`src/rtl/gray_pkg.sv`:
```
// Shared types and constants for the Gray-code step monitor.
// Holds the tracking FSM state encoding and the step classification.
package gray_pkg;

    localparam int DEFAULT_WIDTH = 3;
    localparam int COUNT_WIDTH   = 8;
    localparam logic [COUNT_WIDTH-1:0] COUNT_MAX = '1;

    typedef enum logic [1:0] {
        INIT  = 2'd0,
        TRACK = 2'd1,
        ERROR = 2'd2
    } state_t;

    typedef enum logic [1:0] {
        STEP_NONE    = 2'd0,
        STEP_UP      = 2'd1,
        STEP_DOWN    = 2'd2,
        STEP_ILLEGAL = 2'd3
    } step_t;

endpackage

```
`src/rtl/gray_to_bin.sv`:
```
// Combinational reflected-Gray to binary decoder with a plain-binary bypass.
// Each binary bit is the XOR of its own Gray bit and every more significant one.
module gray_to_bin
    import gray_pkg::*;
#(
    parameter int WIDTH = DEFAULT_WIDTH
) (
    input  logic [WIDTH-1:0] code,
    input  logic             select,
    output logic [WIDTH-1:0] bin
);

    logic [WIDTH-1:0] decoded;

    // NOTE: every always_comb output gets a default first so no path can infer a latch.
    always_comb begin
        decoded = '0;
        for (int i = 0; i < WIDTH; i++) begin
            decoded[i] = ^(code >> i);
        end
        bin = select ? decoded : code;
    end

endmodule

```
`src/rtl/gray_step_monitor.sv`:
```
// Synchronizes an asynchronous Gray/binary code word, decodes it, and checks that
// each new value is a single up or down step from the previous one (with wrap).
module gray_step_monitor
    import gray_pkg::*;
#(
    parameter int WIDTH = DEFAULT_WIDTH
) (
    input  logic             clk,
    input  logic             reset,
    input  logic [WIDTH-1:0] gray_in,
    input  logic             select,
    input  logic             clr_err,
    output logic [WIDTH-1:0] bin_out,
    output logic             change,
    output logic             dir,
    output logic             step_err,
    output logic [7:0]       step_count
);

    localparam logic [WIDTH-1:0] STEP_ONE = WIDTH'(1);

    logic [WIDTH-1:0] s1;
    logic [WIDTH-1:0] s2;
    logic             sel_q;
    state_t           state;

    logic [WIDTH-1:0] d;
    logic [WIDTH-1:0] delta;
    logic             moved;
    logic             sel_flip;
    step_t            step;

    state_t           state_n;
    logic             dir_n;
    logic             err_n;
    logic [7:0]       count_n;

    // Decode always uses the registered select so the mode is stable for a whole cycle.
    gray_to_bin #(
        .WIDTH (WIDTH)
    ) u_gray_to_bin (
        .code   (s2),
        .select (sel_q),
        .bin    (d)
    );

    assign moved    = (d != bin_out);
    assign delta    = d - bin_out;
    assign sel_flip = (select != sel_q);

    always_comb begin
        step = STEP_NONE;
        if (moved) begin
            if (delta == STEP_ONE) begin
                step = STEP_UP;
            end else if (delta == '1) begin
                step = STEP_DOWN;
            end else begin
                step = STEP_ILLEGAL;
            end
        end
    end

    always_comb begin
        state_n = state;
        dir_n   = dir;
        err_n   = step_err;
        count_n = step_count;

        case (state)
            INIT: begin
                state_n = TRACK;
            end
            TRACK: begin
                // A mode switch re-baselines instead of judging a step across two encodings.
                if (!sel_flip) begin
                    case (step)
                        STEP_UP: begin
                            dir_n   = 1'b1;
                            count_n = (step_count == COUNT_MAX) ? step_count : step_count + 8'd1;
                        end
                        STEP_DOWN: begin
                            dir_n   = 1'b0;
                            count_n = (step_count == COUNT_MAX) ? step_count : step_count + 8'd1;
                        end
                        STEP_ILLEGAL: begin
                            err_n   = 1'b1;
                            state_n = ERROR;
                        end
                        default: ;
                    endcase
                end
            end
            ERROR: begin
                if (clr_err) begin
                    err_n   = 1'b0;
                    state_n = INIT;
                end
            end
            default: begin
                state_n = INIT;
            end
        endcase

        if (sel_flip) begin
            state_n = INIT;
        end

        if (state_n == INIT) begin
            count_n = '0;
        end
    end

    // NOTE: sequential state uses non-blocking assignments so every register samples pre-edge values.
    always_ff @(posedge clk) begin
        if (reset) begin
            s1         <= '0;
            s2         <= '0;
            sel_q      <= 1'b0;
            bin_out    <= '0;
            change     <= 1'b0;
            dir        <= 1'b1;
            step_err   <= 1'b0;
            step_count <= '0;
            state      <= INIT;
        end else begin
            s1         <= gray_in;
            s2         <= s1;
            sel_q      <= select;
            bin_out    <= d;
            change     <= moved;
            dir        <= dir_n;
            step_err   <= err_n;
            step_count <= count_n;
            state      <= state_n;
        end
    end

endmodule

```
`config.mk`:
```
export PLATFORM = ihp-sg13g2
export DESIGN_NAME = gray_step_monitor
export DESIGN_NICKNAME = d
export VERILOG_FILES = /design/src/rtl/gray_pkg.sv /design/src/rtl/gray_to_bin.sv /design/src/rtl/gray_step_monitor.sv
export SDC_FILE = /design/constraint.sdc
export NUM_CORES = 1
export LEC_CHECK = 0
export BUFFER_PORTS_ARGS = -buffer_cell sg13g2_buf_2
export CORE_MARGIN = 30
export CORE_UTILIZATION = 58
export DETAILED_ROUTE_END_ITERATION = 12
export PLACE_DENSITY = 0.86
export SLEW_MARGIN = 20
export SYNTH_ARGS = -nofsm -noshare
export SYNTH_HDL_FRONTEND = slang
export SYNTH_SLANG_ARGS = --single-unit
```
`constraint.sdc`:
```
create_clock -name clk -period 1.55 [get_ports clk]
set_input_delay 0.0775 -clock clk [delete_from_list [all_inputs] [get_ports clk]]
set_output_delay 0.0775 -clock clk [all_outputs]
set_load 0.01 [all_outputs]
```
Word-level counts from Yosys, hierarchy flattened:

Cells that the tools add are included.
Widths: inputs -> output; s select.

* multiplexer cells: 13
* magnitude comparators: 0
* bitwise gates (word level): 2
* $mul: 0
* divide/modulo/power cells: 0
* reductions and logical operators: 12
* shift-type cells: 0
* add/sub/neg operators: 2
* equality and inequality tests: 13

Operator list (count)
* $mux 2: 5
* $reduce_xor 3->1: 3
* $add 8x1->8 const B: 1
* $eq 8x8->1 const B: 1
* $reduce_and 4->1: 2
* $eq 2x2->1 const B: 3
* $pmux 2 s3: 1
* $eq 2x1->1 const B: 2
* $logic_not 2->1: 2
* $mux 1: 4
* $ne 2x2->1 const B: 2
* $pmux 1 s2: 2
* $reduce_bool 2->1: 2
* $reduce_or 2->1: 2
* $eq 3x1->1 const B: 1
* $eq 3x3->1 const B: 1
* $mux 3: 1
* $ne 3x3->1: 1
* $reduce_and 3->1: 1
* $sub 3x3->3: 1
* $ne 2x1->1 const B: 1
* $not 1->1: 2
* $ne 1x1->1: 1

* bits in read-only memories: 0
* logic and storage cells: 51
* bits in registers: 23
* bits of input ports: 7
* bits in latches: 0
* memory bits (writable): 0
* memories kept: 0

Logic depth before layout (Yosys ltp):

Gate-level depths: netlist (run 1).

* word-level depth: 13
* gate-level depth with buffers: 9
* mapped depth without buffers: 7

By module:

Synthesis (run 1) repeated with hierarchy kept, for this count alone.

* cells, all modules: 122
* area, all modules: 2157.2 µm²

By module, submodules not included
* gray_step_monitor: cells each 116, instances 1, area an instance 2091.9 µm²
* gray_to_bin: cells each 6, instances 1, area an instance 65.3 µm²

Worst setup path before layout (run 1):

No wires, ideal clock.

* kind: flip-flop to flip-flop
* from: reg bin_out[2]
* to: reg step_count[1]
* data required time: 1.432 ns
* path slack: 0.195 ns
* data arrival time: 1.237 ns
* stages on the path, launching flop included: 9
* path buffers: 1
* cells stage by stage: dfrbpq_1 > nor2b_1 > mux2_2 > a221oi_1 > or4_1 > nand3_1 > buf_4 > nand3_1 > mux2_1

* longest elaborated chain between the ends: 11
* elaborated cells on any way between the ends: 17
* those cells by class: add/sub: 1; eq/ne: 6; mux: 6; reduce/logical: 4

RTL lines
* from (decl): RTL line gray_step_monitor.sv:13 `output logic [WIDTH-1:0] bin_out,`
* from (signal assigned): RTL line gray_step_monitor.sv:120 `bin_out <= '0;`
* from (signal assigned): RTL line gray_step_monitor.sv:130 `bin_out <= d;`
* $sub 3x3->3: RTL line gray_step_monitor.sv:48 `assign delta = d - bin_out;`
* $eq 3x3->1: RTL line gray_step_monitor.sv:56 `end else if (delta == '1) begin`
* $mux 1: RTL line gray_step_monitor.sv:56
* $mux 2: RTL line gray_step_monitor.sv:54 `if (delta == STEP_ONE) begin`
* $mux 2 (*): RTL line gray_step_monitor.sv:53 `if (moved) begin`
* $eq 2x2->1: RTL line gray_step_monitor.sv:77 `case (step)`
* $mux 2: RTL line gray_step_monitor.sv:77
* $pmux 2 s3: RTL line gray_step_monitor.sv:70 `case (state)`
* $mux 2: RTL line gray_step_monitor.sv:105 `if (sel_flip) begin`
* $logic_not 2->1: RTL line gray_step_monitor.sv:109 `if (state_n == INIT) begin`
* $reduce_or 2->1 (no line)
* to (signal assigned): RTL line gray_step_monitor.sv:134 `step_count <= count_n;`
* to (decl): RTL line gray_step_monitor.sv:17 `output logic [7:0] step_count`

Mark *: on every way between the ends. The rest lies on a longest branch, timed or not.
A chain may end at the register's enable or synchronous reset.

Worst setup path after layout (run 1):

* from: reg bin_out[2]
* to: reg step_count[5]

Same word-level chain as after synthesis.

==> flow_metrics.env, run 1 <==
export IMPL_status="finished clean"
export IMPL_cts_buffers=5
export IMPL_wl_metal4_um=170
export IMPL_grt_usage=0.0391
export IMPL_synth_area_per_cell_sq_um=16.0
export IMPL_min_path_cells=2
export IMPL_drv_fanout=0
export IMPL_finish_instance_area_sq_um=3270
export IMPL_synth_xor_area_frac=0.0503
export IMPL_ant_nets=0
export IMPL_p_total_uw=1200
export IMPL_finalSetupViolCount=0
export IMPL_clock_sinks=23
export IMPL_drt_wl_total_um=4750
export IMPL_synth_simple_area_share=0.291
export IMPL_start_util=0.606
export IMPL_final_cell_mix="buf_2 (25), tiehi (23), dfrbpq_1 (21), o21ai_1 (15)"
export IMPL_synth_comb_area_leader="simple AND/OR/NAND/NOR gates"
export IMPL_cp_end_kind="register"
export IMPL_hp_class="in -> reg"
export IMPL_cap_violations=0
export IMPL_pin_count=21
export IMPL_worstSetupPathType="reg -> reg"
export IMPL_whs_endpoint="s1[2]$_SDFF_PP0_"
export IMPL_antennaDiodeCount=0
export IMPL_dp_hpwl_um=3800
export IMPL_grt_max_degree=9
export IMPL_muxShareOfSynthArea=0.0509
export IMPL_whs_ns=0.0333
export IMPL_slew_viol_final=0
export IMPL_syn_to_final_growth_pct=13.1
export IMPL_synthCells=180
export IMPL_fp_dieH_um=131
export IMPL_dieArea_sq_um=17000
export IMPL_path_max_fanout=8
export IMPL_period_share=0.950
export IMPL_powerDensity_nw_per_um2=368
export IMPL_synth_seq_area_share=0.390
export IMPL_crit_reg2reg_capture="step_count[5]$_SDFFE_PP0P_"
export IMPL_ys_ff_latch=23
export IMPL_drive_above_1_share=0.170
export IMPL_htreeDepth=2
export IMPL_wl_per_cell_um=19.7
export IMPL_port_buffers=20
export IMPL_reg2reg_depth=10
export IMPL_clk_path_buf_depth=2
export IMPL_gp_congestion=0.494
export IMPL_ys_flop_type="dfrbpq_1"
export IMPL_cts_reportedPaths_clkPinSlew_ns=0.04
export IMPL_r2r_start="bin_out[2]$_SDFF_PP0_"
export IMPL_cts_tree="built"
export IMPL_root_buffer="buf_4"
export IMPL_grt_pass1_wl_um=7880
export IMPL_max_freq_mhz=679
export IMPL_reg2reg_slack_ns=0.08
export IMPL_syn_area_sq_um=2890
export IMPL_final_net_count=249
export IMPL_grt_pass1_vias=1345
export IMPL_drt_iter0_drc=147
export IMPL_die_w_um=131
export IMPL_hold_viol=0
export IMPL_worstPathArrival_ns=1.53
export IMPL_first_pass_iters=4
export IMPL_leakagePower_uw=0.109
export IMPL_tightest_slew_ns=0.238
export IMPL_finalClockSkew_ns=0.00475
export IMPL_taps=0
export IMPL_slew_headroom=0.905
export IMPL_hp_start="gray_in[2]"
export IMPL_dr_wl_metal3_um=2040
export IMPL_viasPerCell=5.55
export IMPL_num_vias=1337
export IMPL_ir_drop_uv=2770
export IMPL_core_area_sq_um=4770
export IMPL_mostFrequentLayoutCell="buf_2"
export IMPL_synth_warnings=1
export IMPL_wl_metal2_um=2530
export IMPL_clock_latency_ns=0.19
export IMPL_yosys_cell_types_count=35
export IMPL_antenna_found_initial=0
export IMPL_overflow=0
export IMPL_cp_data_required_time_ns=1.61
export IMPL_drc=0
export IMPL_rows=18
export IMPL_synth_compound_area_frac=0.117
export IMPL_worstSetupStartpointType="register"
export IMPL_post_route_min_period_ns=1.47
export IMPL_place_area_sq_um=3160
==> worst max-delay path: stages (launching register included) <==
cell and delay [ns]:
dfrbpq_1 0.24, buf_4 0.15, nand2b_1 0.09, o21ai_1 0.07, a221oi_1 0.17, or4_1 0.13, nand3_1 0.11, buf_2 0.14
buf_1 0.10, and4_1 0.09, nor3_1 0.06
==> metal layers <==
layer | GRT usage | vias up | share of wire
Metal2 | 0.0977 | 567 | 0.53
Metal3 | 0.0615 | 32 | 0.43
Metal1 | - | 738 | -
Metal4 | 0.00158 | 0 | 0.036
Metal5 | 0 | - | 0
==> power by group <==
group          internal [uW]  switching [uW]  total [uW]
sequential               820            11.3         832
clock                    121             121         242
combinational           59.5            68.8         128
total                   1000             201        1200
==> cells in the mapped netlist, types with 2 or more instances <==
master / instances / share of area
dfrbpq_1: 23 / 0.39
buf_8: 3 / 0.024
nand3b_1: 3 / 0.013
nand2_1: 8 / 0.020
nor3_1: 4 / 0.013
nand3_1: 10 / 0.031
or4_1: 3 / 0.015
and3_1: 2 / 0.0088
inv_1: 8 / 0.015
nand2b_2: 2 / 0.010
mux2_1: 7 / 0.044
a22oi_1: 2 / 0.0075
or3_1: 2 / 0.0088
or2_1: 4 / 0.013
o21ai_1: 15 / 0.047
a221oi_1: 4 / 0.020
and4_1: 3 / 0.015
nand2b_1: 7 / 0.022
and2_1: 9 / 0.028
nor2b_1: 14 / 0.044
xor2_1: 6 / 0.030
xnor2_1: 4 / 0.020
a21oi_1: 9 / 0.028
buf_16: 3 / 0.047
a21o_1: 2 / 0.0088
nor2_1: 12 / 0.030
nand4_1: 3 / 0.011
==> logic make-up after synthesis <==
family                 count (synthesis)
XOR/XNOR                              10
other                                  1
AO/OA/AOI/OAI                         33
buffers and inverters                 17
AND/OR/NAND/NOR                       88
flip-flops                            23
multiplexers                           8
==> area by class of cell <==
class / instances / area [sq um]
timing repair buffer: 41 / 367
clock buffer: 5 / 72.6
tie: 23 / 167
fill: 242 / 1500
inverter: 9 / 54.4
multi-input combinational: 139 / 1470
clock inverter: 1 / 5.44
sequential: 23 / 1130
==> what timing repair did <==
item | CTS | global route
endpoints found under the setup margin | 0 | 8
gates resized for setup | 0 | 7
hold buffers | 0 | 0
setup buffers | 0 | 2
==> worst max-delay path by stage <==
stage | cells past startpoint | startpoint | end
2_1_floorplan | 8 | bin_out[2]$_SDFF_PP0_ | step_count[1]$_SDFFE_PP0P_
3_3_place_gp | 10 | bin_out[2]$_SDFF_PP0_ | step_count[5]$_SDFFE_PP0P_
3_5_place_dp | 9 | s2[0]$_SDFF_PP0_ | step_count[5]$_SDFFE_PP0P_
4_1_cts | 9 | s2[0]$_SDFF_PP0_ | step_count[5]$_SDFFE_PP0P_
5_1_grt | 10 | bin_out[2]$_SDFF_PP0_ | step_count[5]$_SDFFE_PP0P_
6_report | 10 | bin_out[2]$_SDFF_PP0_ | step_count[5]$_SDFFE_PP0P_
==> metrics by stage <==
| stage | std cells | TNS, ns | utilization | setup slack [ns] |
|---|---|---|---|---|
| floorplan | 202 | 0 | - | 0.195 |
| global placement | 233 | 0 | 0.662 | 0.0924 |
| detailed placement | 233 | 0 | 0.662 | 0.0261 |
| CTS | 239 | 0 | 0.679 | 0.00961 |
| global route | 241 | -0.0109 | 0.685 | -0.00762 |
| finish | 241 | 0 | 0.685 | 0.0769 |
==> registers in the layout (all words and copies together) (netlist names) <==
register,cells
bin_out,3
s1,3
sel_q,1
state,2
dir,1
change,1
s2,3
step_err,1
step_count,8
(Power assumes the default switching activity.)
==> inputs of run 2 (changes only) <==
ABC_AREA = 1   (was not set)
CORE_MARGIN = not set   (was 30)
CORE_UTILIZATION = 56   (was 58)
PLACE_DENSITY = 0.85   (was 0.86)
==> flow_metrics.env, run 2 <==
export IMPL_pwr_share_seq=0.709
export IMPL_worstPathArrival_ns=1.71
export IMPL_rows=16
export IMPL_slew_headroom=0.926
export IMPL_post_route_min_period_ns=1.62
export IMPL_p_total_uw=1160
export IMPL_cp_buffers_inverters=3
export IMPL_taps=0
export IMPL_syn_area_sq_um=2280
export IMPL_max_freq_mhz=617
export IMPL_finalClockSkew_ns=0.00778
export IMPL_ys_top_cells_by_area="dfrbpq_1 (49%), nand2_1 (7.6%), nor2_1 (7.0%)"
export IMPL_cp_top_family="simple AND/OR/NAND/NOR gates"
export IMPL_slew_viol_final=0
export IMPL_final_net_count=245
export IMPL_p_int_uw=947
export IMPL_clock_latency_ns=0.20
export IMPL_drt_iter0_drc=132
export IMPL_drv_fanout=0
export IMPL_finalSetupViolCount=9
export IMPL_comb_power_share=0.128
export IMPL_synth_warnings=1
export IMPL_root_buffer="buf_2"
export IMPL_drive_above_1_share=0.329
export IMPL_ys_ff_latch=23
export IMPL_worstSetupPathType="reg -> reg"
export IMPL_violations="setup timing"
export IMPL_cts_buffers=5
export IMPL_wl_per_cell_um=20.8
export IMPL_overflow=0
export IMPL_yosys_cell_types_count=21
export IMPL_final_setup_worst_slack_ns=-0.0720
export IMPL_period_share=1.05
export IMPL_num_vias=1270
export IMPL_grt_pass1_vias=1025
export IMPL_ant_nets=0
export IMPL_fill_cells=132
export IMPL_gp_congestion=0.475
export IMPL_regMostFlops="step_count"
export IMPL_syn_to_final_growth_pct=35.4
export IMPL_clock_sinks=23
export IMPL_first_pass_iters=4
export IMPL_die_w_um=98.9
export IMPL_grt_pass1_wl_um=5700
export IMPL_antennaDiodeCount=0
export IMPL_drc=0
export IMPL_rsz0062_at_grt="true"
export IMPL_powerDensity_nw_per_um2=376
export IMPL_cts_tree="built"
export IMPL_viasPerCell=5.36
export IMPL_hold_viol=0
export IMPL_tns_ns=-0.413
export IMPL_cp_end_kind="register"
export IMPL_worstSetupStartpointType="register"
export IMPL_antenna_found_initial=0
export IMPL_dieArea_sq_um=9780
export IMPL_whs_ns=0.0307
export IMPL_path_max_fanout=6
export IMPL_ys_flop_type="dfrbpq_1"
export IMPL_cts_reportedPaths_clkPinSlew_ns=0.07
export IMPL_synth_most_common_cell="nand2_1"
export IMPL_status="finished with violations"
export IMPL_cap_violations=0
export IMPL_hp_class="in -> reg"
export IMPL_final_cell_mix="buf_2 (28), tiehi (23), inv_1 (22), buf_1 (21), dfrbpq_1 (20)"
export IMPL_largest_reg_flops=8
export IMPL_final_core_util=0.807
export IMPL_drt_wl_total_um=4930
export IMPL_synth_common_cells="nand2_1 (24), dfrbpq_1 (23), inv_1 (23), nor2_1 (22)"
export IMPL_slowest_stage="dfrbpq_2"
export IMPL_synth_seq_area_share=0.493
export IMPL_ir_drop_uv=3840
export IMPL_dr_wl_metal3_um=1830
export IMPL_synth_top_area_frac=0.493
export IMPL_grt_max_degree=9
export IMPL_pin_count=21
export IMPL_htreeDepth=2
export IMPL_port_buffers=20
export IMPL_p_sw_frac=0.185
export IMPL_tightest_slew_ns=0.185
export IMPL_core_area_sq_um=3830
export IMPL_mostFrequentLayoutCell="buf_2"
export IMPL_synth_area_per_cell_sq_um=14.3
export IMPL_start_util=0.596
export IMPL_clk_path_buf_depth=2
export IMPL_synth_top_area_cell="dfrbpq_1"
export IMPL_grt_usage=0.0548
export IMPL_synthCells=160
export IMPL_dp_hpwl_um=2790
export IMPL_wl_metal4_um=688
export IMPL_p_clk_frac=0.163
export IMPL_cp_cell_sequence="inv_4, a21oi_2, nand3_1, nand3_1, buf_2, a21oi_2, xnor2_1, nand2_1, nand3_1, nor2b_1, buf_4, nor2_1, nor2_2, a21oi_2"
export IMPL_cp_data_required_time_ns=1.64
export IMPL_power_net_switching_uw=215
export IMPL_wl_metal2_um=2400
export IMPL_leakagePower_uw=0.0708
export IMPL_fp_dieH_um=98.9
export IMPL_cp_slowest_stage_delay_ns=0.22
run 2: changes by cell type after synthesis, sizes merged, moves of 4 or more:
| cell | delta |
|---|---|
| and2 | -10 |
| or2 | -4 |
| inv | +15 |
| a221oi | -4 |
| nand2 | +22 |
| xor2 | -5 |
| a21oi | +5 |
| mux2 | -8 |
| xnor2 | +4 |
| o21ai | -13 |
| buf | -6 |
| nand2b | -4 |
| nor2 | +12 |
run 2: cell type report:
class	count	area, sq um	share of cell area
sequential	23	1130	0.366
multi-input combinational	110	1120	0.361
timing repair buffer	51	486	0.157
tie	23	167	0.0540
inverter	24	140	0.0452
clock buffer	5	45.4	0.0147
clock inverter	1	5.44	0.00176
run 2: worst paths after layout:
check / endpoint / cells past startpoint / start / slack, ns
min: sel_q$_SDFF_PP0_ / 2 / select / 0.03
max: step_count[3]$_SDFFE_PP0P_ / 14 / sel_q$_SDFF_PP0_ / -0.07
max reg2reg: step_count[3]$_SDFFE_PP0P_ / 14 / sel_q$_SDFF_PP0_ / -0.07
min reg2reg: s2[2]$_SDFF_PP0_ / 1 / s1[2]$_SDFF_PP0_ / 0.26
run 2: per-layer routing:
layer,vias up,global-route usage,part of all wire
Metal5,-,0,0.0016
Metal4,2,0.00359,0.14
Metal3,87,0.0790,0.37
Metal2,542,0.146,0.49
Metal1,639,-,-
run 2: metrics by stage:
| stage | std cells | area (sq um) | setup slack, ns |
|---|---|---|---|
| after floorplan | 182 | 2440 | 0.148 |
| after global placement | 206 | 2670 | 0.0880 |
| after detailed placement | 206 | 2670 | -0.00577 |
| after CTS | 213 | 2730 | 0.00470 |
| after global routing | 237 | 3090 | -0.262 |
| final | 237 | 3090 | -0.0720 |
run 2: kinds of logic (layout without fill, tap and decap cells):
group,after synthesis,count (layout),share of synthesized area
xor gates and xnor gates,9,9,0.0572
and+or+nand+nor,84,84,0.307
DFF,23,23,0.493
AOI/OAI and AO/OA,17,17,0.0723
other,1,23,0.00318
buffers and inverters,26,81,0.0667
run 2: power by group through the flow:
stage	logic, uW	clock network [uW]	registers [uW]
finish	149	189	824
global route	163	222	822
CTS	101	196	823
detailed placement	100	0	837
global placement	96.7	0	837
floorplan	69.9	0	838
run 2: timing repair:
| item | CTS | global route |
|---|---|---|
| gates resized for setup | 3 | 36 |
| hold endpoints to repair | 0 | 3 |
| setup buffers | 1 | 21 |
| pin swaps | 0 | 17 |
| setup endpoints to repair | 5 | 11 |
| hold buffers | 0 | 3 |
==> inputs of run 3 (changes only) <==
PLACE_DENSITY = 0.82   (was 0.85)
==> flow_metrics.env, run 3 (synthesis gave the netlist of run 2 again) <==
export IMPL_status="finished with violations"
export IMPL_violations="setup timing"
export IMPL_rows=16
export IMPL_drive_above_1_share=0.285
export IMPL_final_net_count=247
export IMPL_powerDensity_nw_per_um2=375
export IMPL_p_sw_frac=0.180
export IMPL_antenna_found_initial=0
export IMPL_hp_class="in -> reg"
export IMPL_cp_buffers_inverters=3
export IMPL_final_cell_mix="buf_2 (26), buf_1 (25), tiehi (23), inv_1 (21), dfrbpq_1 (20)"
export IMPL_hold_viol=0
export IMPL_cp_cell_sequence="inv_4, a21oi_2, nand3_1, nand3_1, buf_2, a21oi_2, xnor2_1, nand2_2, nand2_2, nand3_1, nand2_1, nand2_2, buf_8, a21oi_1"
export IMPL_finalClockSkew_ns=0.00429
export IMPL_tns_ns=-0.633
export IMPL_cap_violations=0
export IMPL_dp_cells=206
export IMPL_startpoint="sel_q$_SDFF_PP0_"
export IMPL_grt_max_degree=9
export IMPL_taps=0
export IMPL_grt_pass1_wl_um=6200
export IMPL_pin_count=21
export IMPL_comb_power_share=0.121
export IMPL_slew_headroom=0.928
export IMPL_worstSetupStartpointType="register"
export IMPL_final_core_util=0.799
export IMPL_root_buffer="buf_2"
export IMPL_dieArea_sq_um=9780
export IMPL_p_clk_frac=0.162
export IMPL_wl_per_cell_um=19.6
export IMPL_period_share=1.06
export IMPL_fp_dieH_um=98.9
export IMPL_first_pass_iters=4
export IMPL_cp_endpoint="step_count[0]$_SDFFE_PP0P_"
export IMPL_rsz0062_at_grt="true"
export IMPL_overflow=0
export IMPL_tightest_slew_ns=0.180
export IMPL_pre_cts_ws_ns=0.0154
export IMPL_largest_reg_flops=8
export IMPL_reg2reg_depth=14
export IMPL_htreeDepth=2
export IMPL_instances_no_fill=239
export IMPL_reg2reg_slack_ns=-0.09
export IMPL_pwr_share_seq=0.717
export IMPL_regMostFlops="step_count"
export IMPL_mostFrequentLayoutCell="buf_2"
export IMPL_num_vias=1271
export IMPL_cts_reportedPaths_clkPinSlew_ns=0.07
export IMPL_cp_num_cells=14
export IMPL_power_net_switching_uw=207
export IMPL_slowest_stage="dfrbpq_2"
export IMPL_dp_hpwl_um=2980
export IMPL_worstPathArrival_ns=1.71
export IMPL_grt_pass1_vias=1084
export IMPL_start_util=0.596
export IMPL_r2r_start="sel_q$_SDFF_PP0_"
export IMPL_grt_usage=0.0597
export IMPL_port_buffers=20
export IMPL_p_int_uw=942
export IMPL_die_w_um=98.9
export IMPL_leakagePower_uw=0.0704
export IMPL_drt_iter0_drc=82
export IMPL_path_max_fanout=8
export IMPL_crit_reg2reg_capture="step_count[0]$_SDFFE_PP0P_"
export IMPL_ir_drop_uv=5630
export IMPL_fill_cells=148
export IMPL_clock_latency_ns=0.20
export IMPL_slew_viol_final=0
export IMPL_cts_tree="built"
export IMPL_worstSetupPathType="reg -> reg"
export IMPL_gp_congestion=0.472
export IMPL_cts_buffers=5
export IMPL_post_route_min_period_ns=1.64
export IMPL_drc=0
export IMPL_cp_slowest_stage_delay_ns=0.22
export IMPL_ant_nets=0
export IMPL_cp_top_family="simple AND/OR/NAND/NOR gates"
export IMPL_min_path_cells=2
export IMPL_clk_path_buf_depth=2
export IMPL_antennaDiodeCount=0
export IMPL_syn_to_final_growth_pct=34.1
export IMPL_max_freq_mhz=610
export IMPL_cp_end_kind="register"
export IMPL_viasPerCell=5.32
export IMPL_drt_wl_total_um=4690
export IMPL_cp_data_required_time_ns=1.63
export IMPL_drv_fanout=0
export IMPL_final_setup_worst_slack_ns=-0.0882
export IMPL_core_area_sq_um=3830
export IMPL_finalSetupViolCount=10
export IMPL_clock_sinks=23
==> run 3: layout make-up <==
| class | instances | area, sq um | area share |
|---|---|---|---|
| Timing Repair Buffer | 53 | 488 | 0.159 |
| Tie cell | 23 | 167 | 0.0545 |
| Sequential cell | 23 | 1130 | 0.370 |
| Clock inverter | 1 | 5.44 | 0.00178 |
| Inverter | 24 | 142 | 0.0462 |
| Multi-Input combinational cell | 110 | 1080 | 0.354 |
| Clock buffer | 5 | 45.4 | 0.0148 |
==> run 3: worst min-delay path by stage <==
stage	start	end	slack, ns
global route	select	sel_q$_SDFF_PP0_	0.01
floorplan	reset	bin_out[0]$_SDFF_PP0_	0.13
CTS	gray_in[2]	s1[2]$_SDFF_PP0_	0.01
finish	select	sel_q$_SDFF_PP0_	0.04
detailed placement	gray_in[2]	s1[2]$_SDFF_PP0_	0.23
global placement	gray_in[2]	s1[2]$_SDFF_PP0_	0.23
==> run 3: routing by layer <==
metal,GRT usage,routed length (um),vias up
Metal5,0,17,-
Metal4,0.00770,498,6
Metal2,0.162,2390,538
Metal3,0.0805,1790,83
Metal1,-,-,644
==> run 3: repair_timing <==
action	4_1_cts	5_1_grt
endpoints found under the hold margin	0	3
hold buffers	0	3
endpoints found under the setup margin	5	11
setup buffers	0	24
pin swaps	0	9
resized for setup	2	28
==> run 3: stage by stage <==
step / instance area (sq um) / power (uW) / hold slack [ns]
floorplan: 2440 / 908 / 0.130
global placement: 2660 / 932 / 0.231
detailed placement: 2660 / 937 / 0.233
CTS: 2720 / 1120 / 0.0122
global route: 3060 / 1200 / 0.0121
finish: 3060 / 1150 / 0.0350
==> run 3: power groups by stage <==
stage	Clock [uW]	Sequential, uW	Combinational [uW]
2_1_floorplan	0	838	69.9
3_3_place_gp	0	837	95.8
3_5_place_dp	0	837	99.7
4_1_cts	193	823	100
5_1_grt	220	822	154
6_report	186	824	139
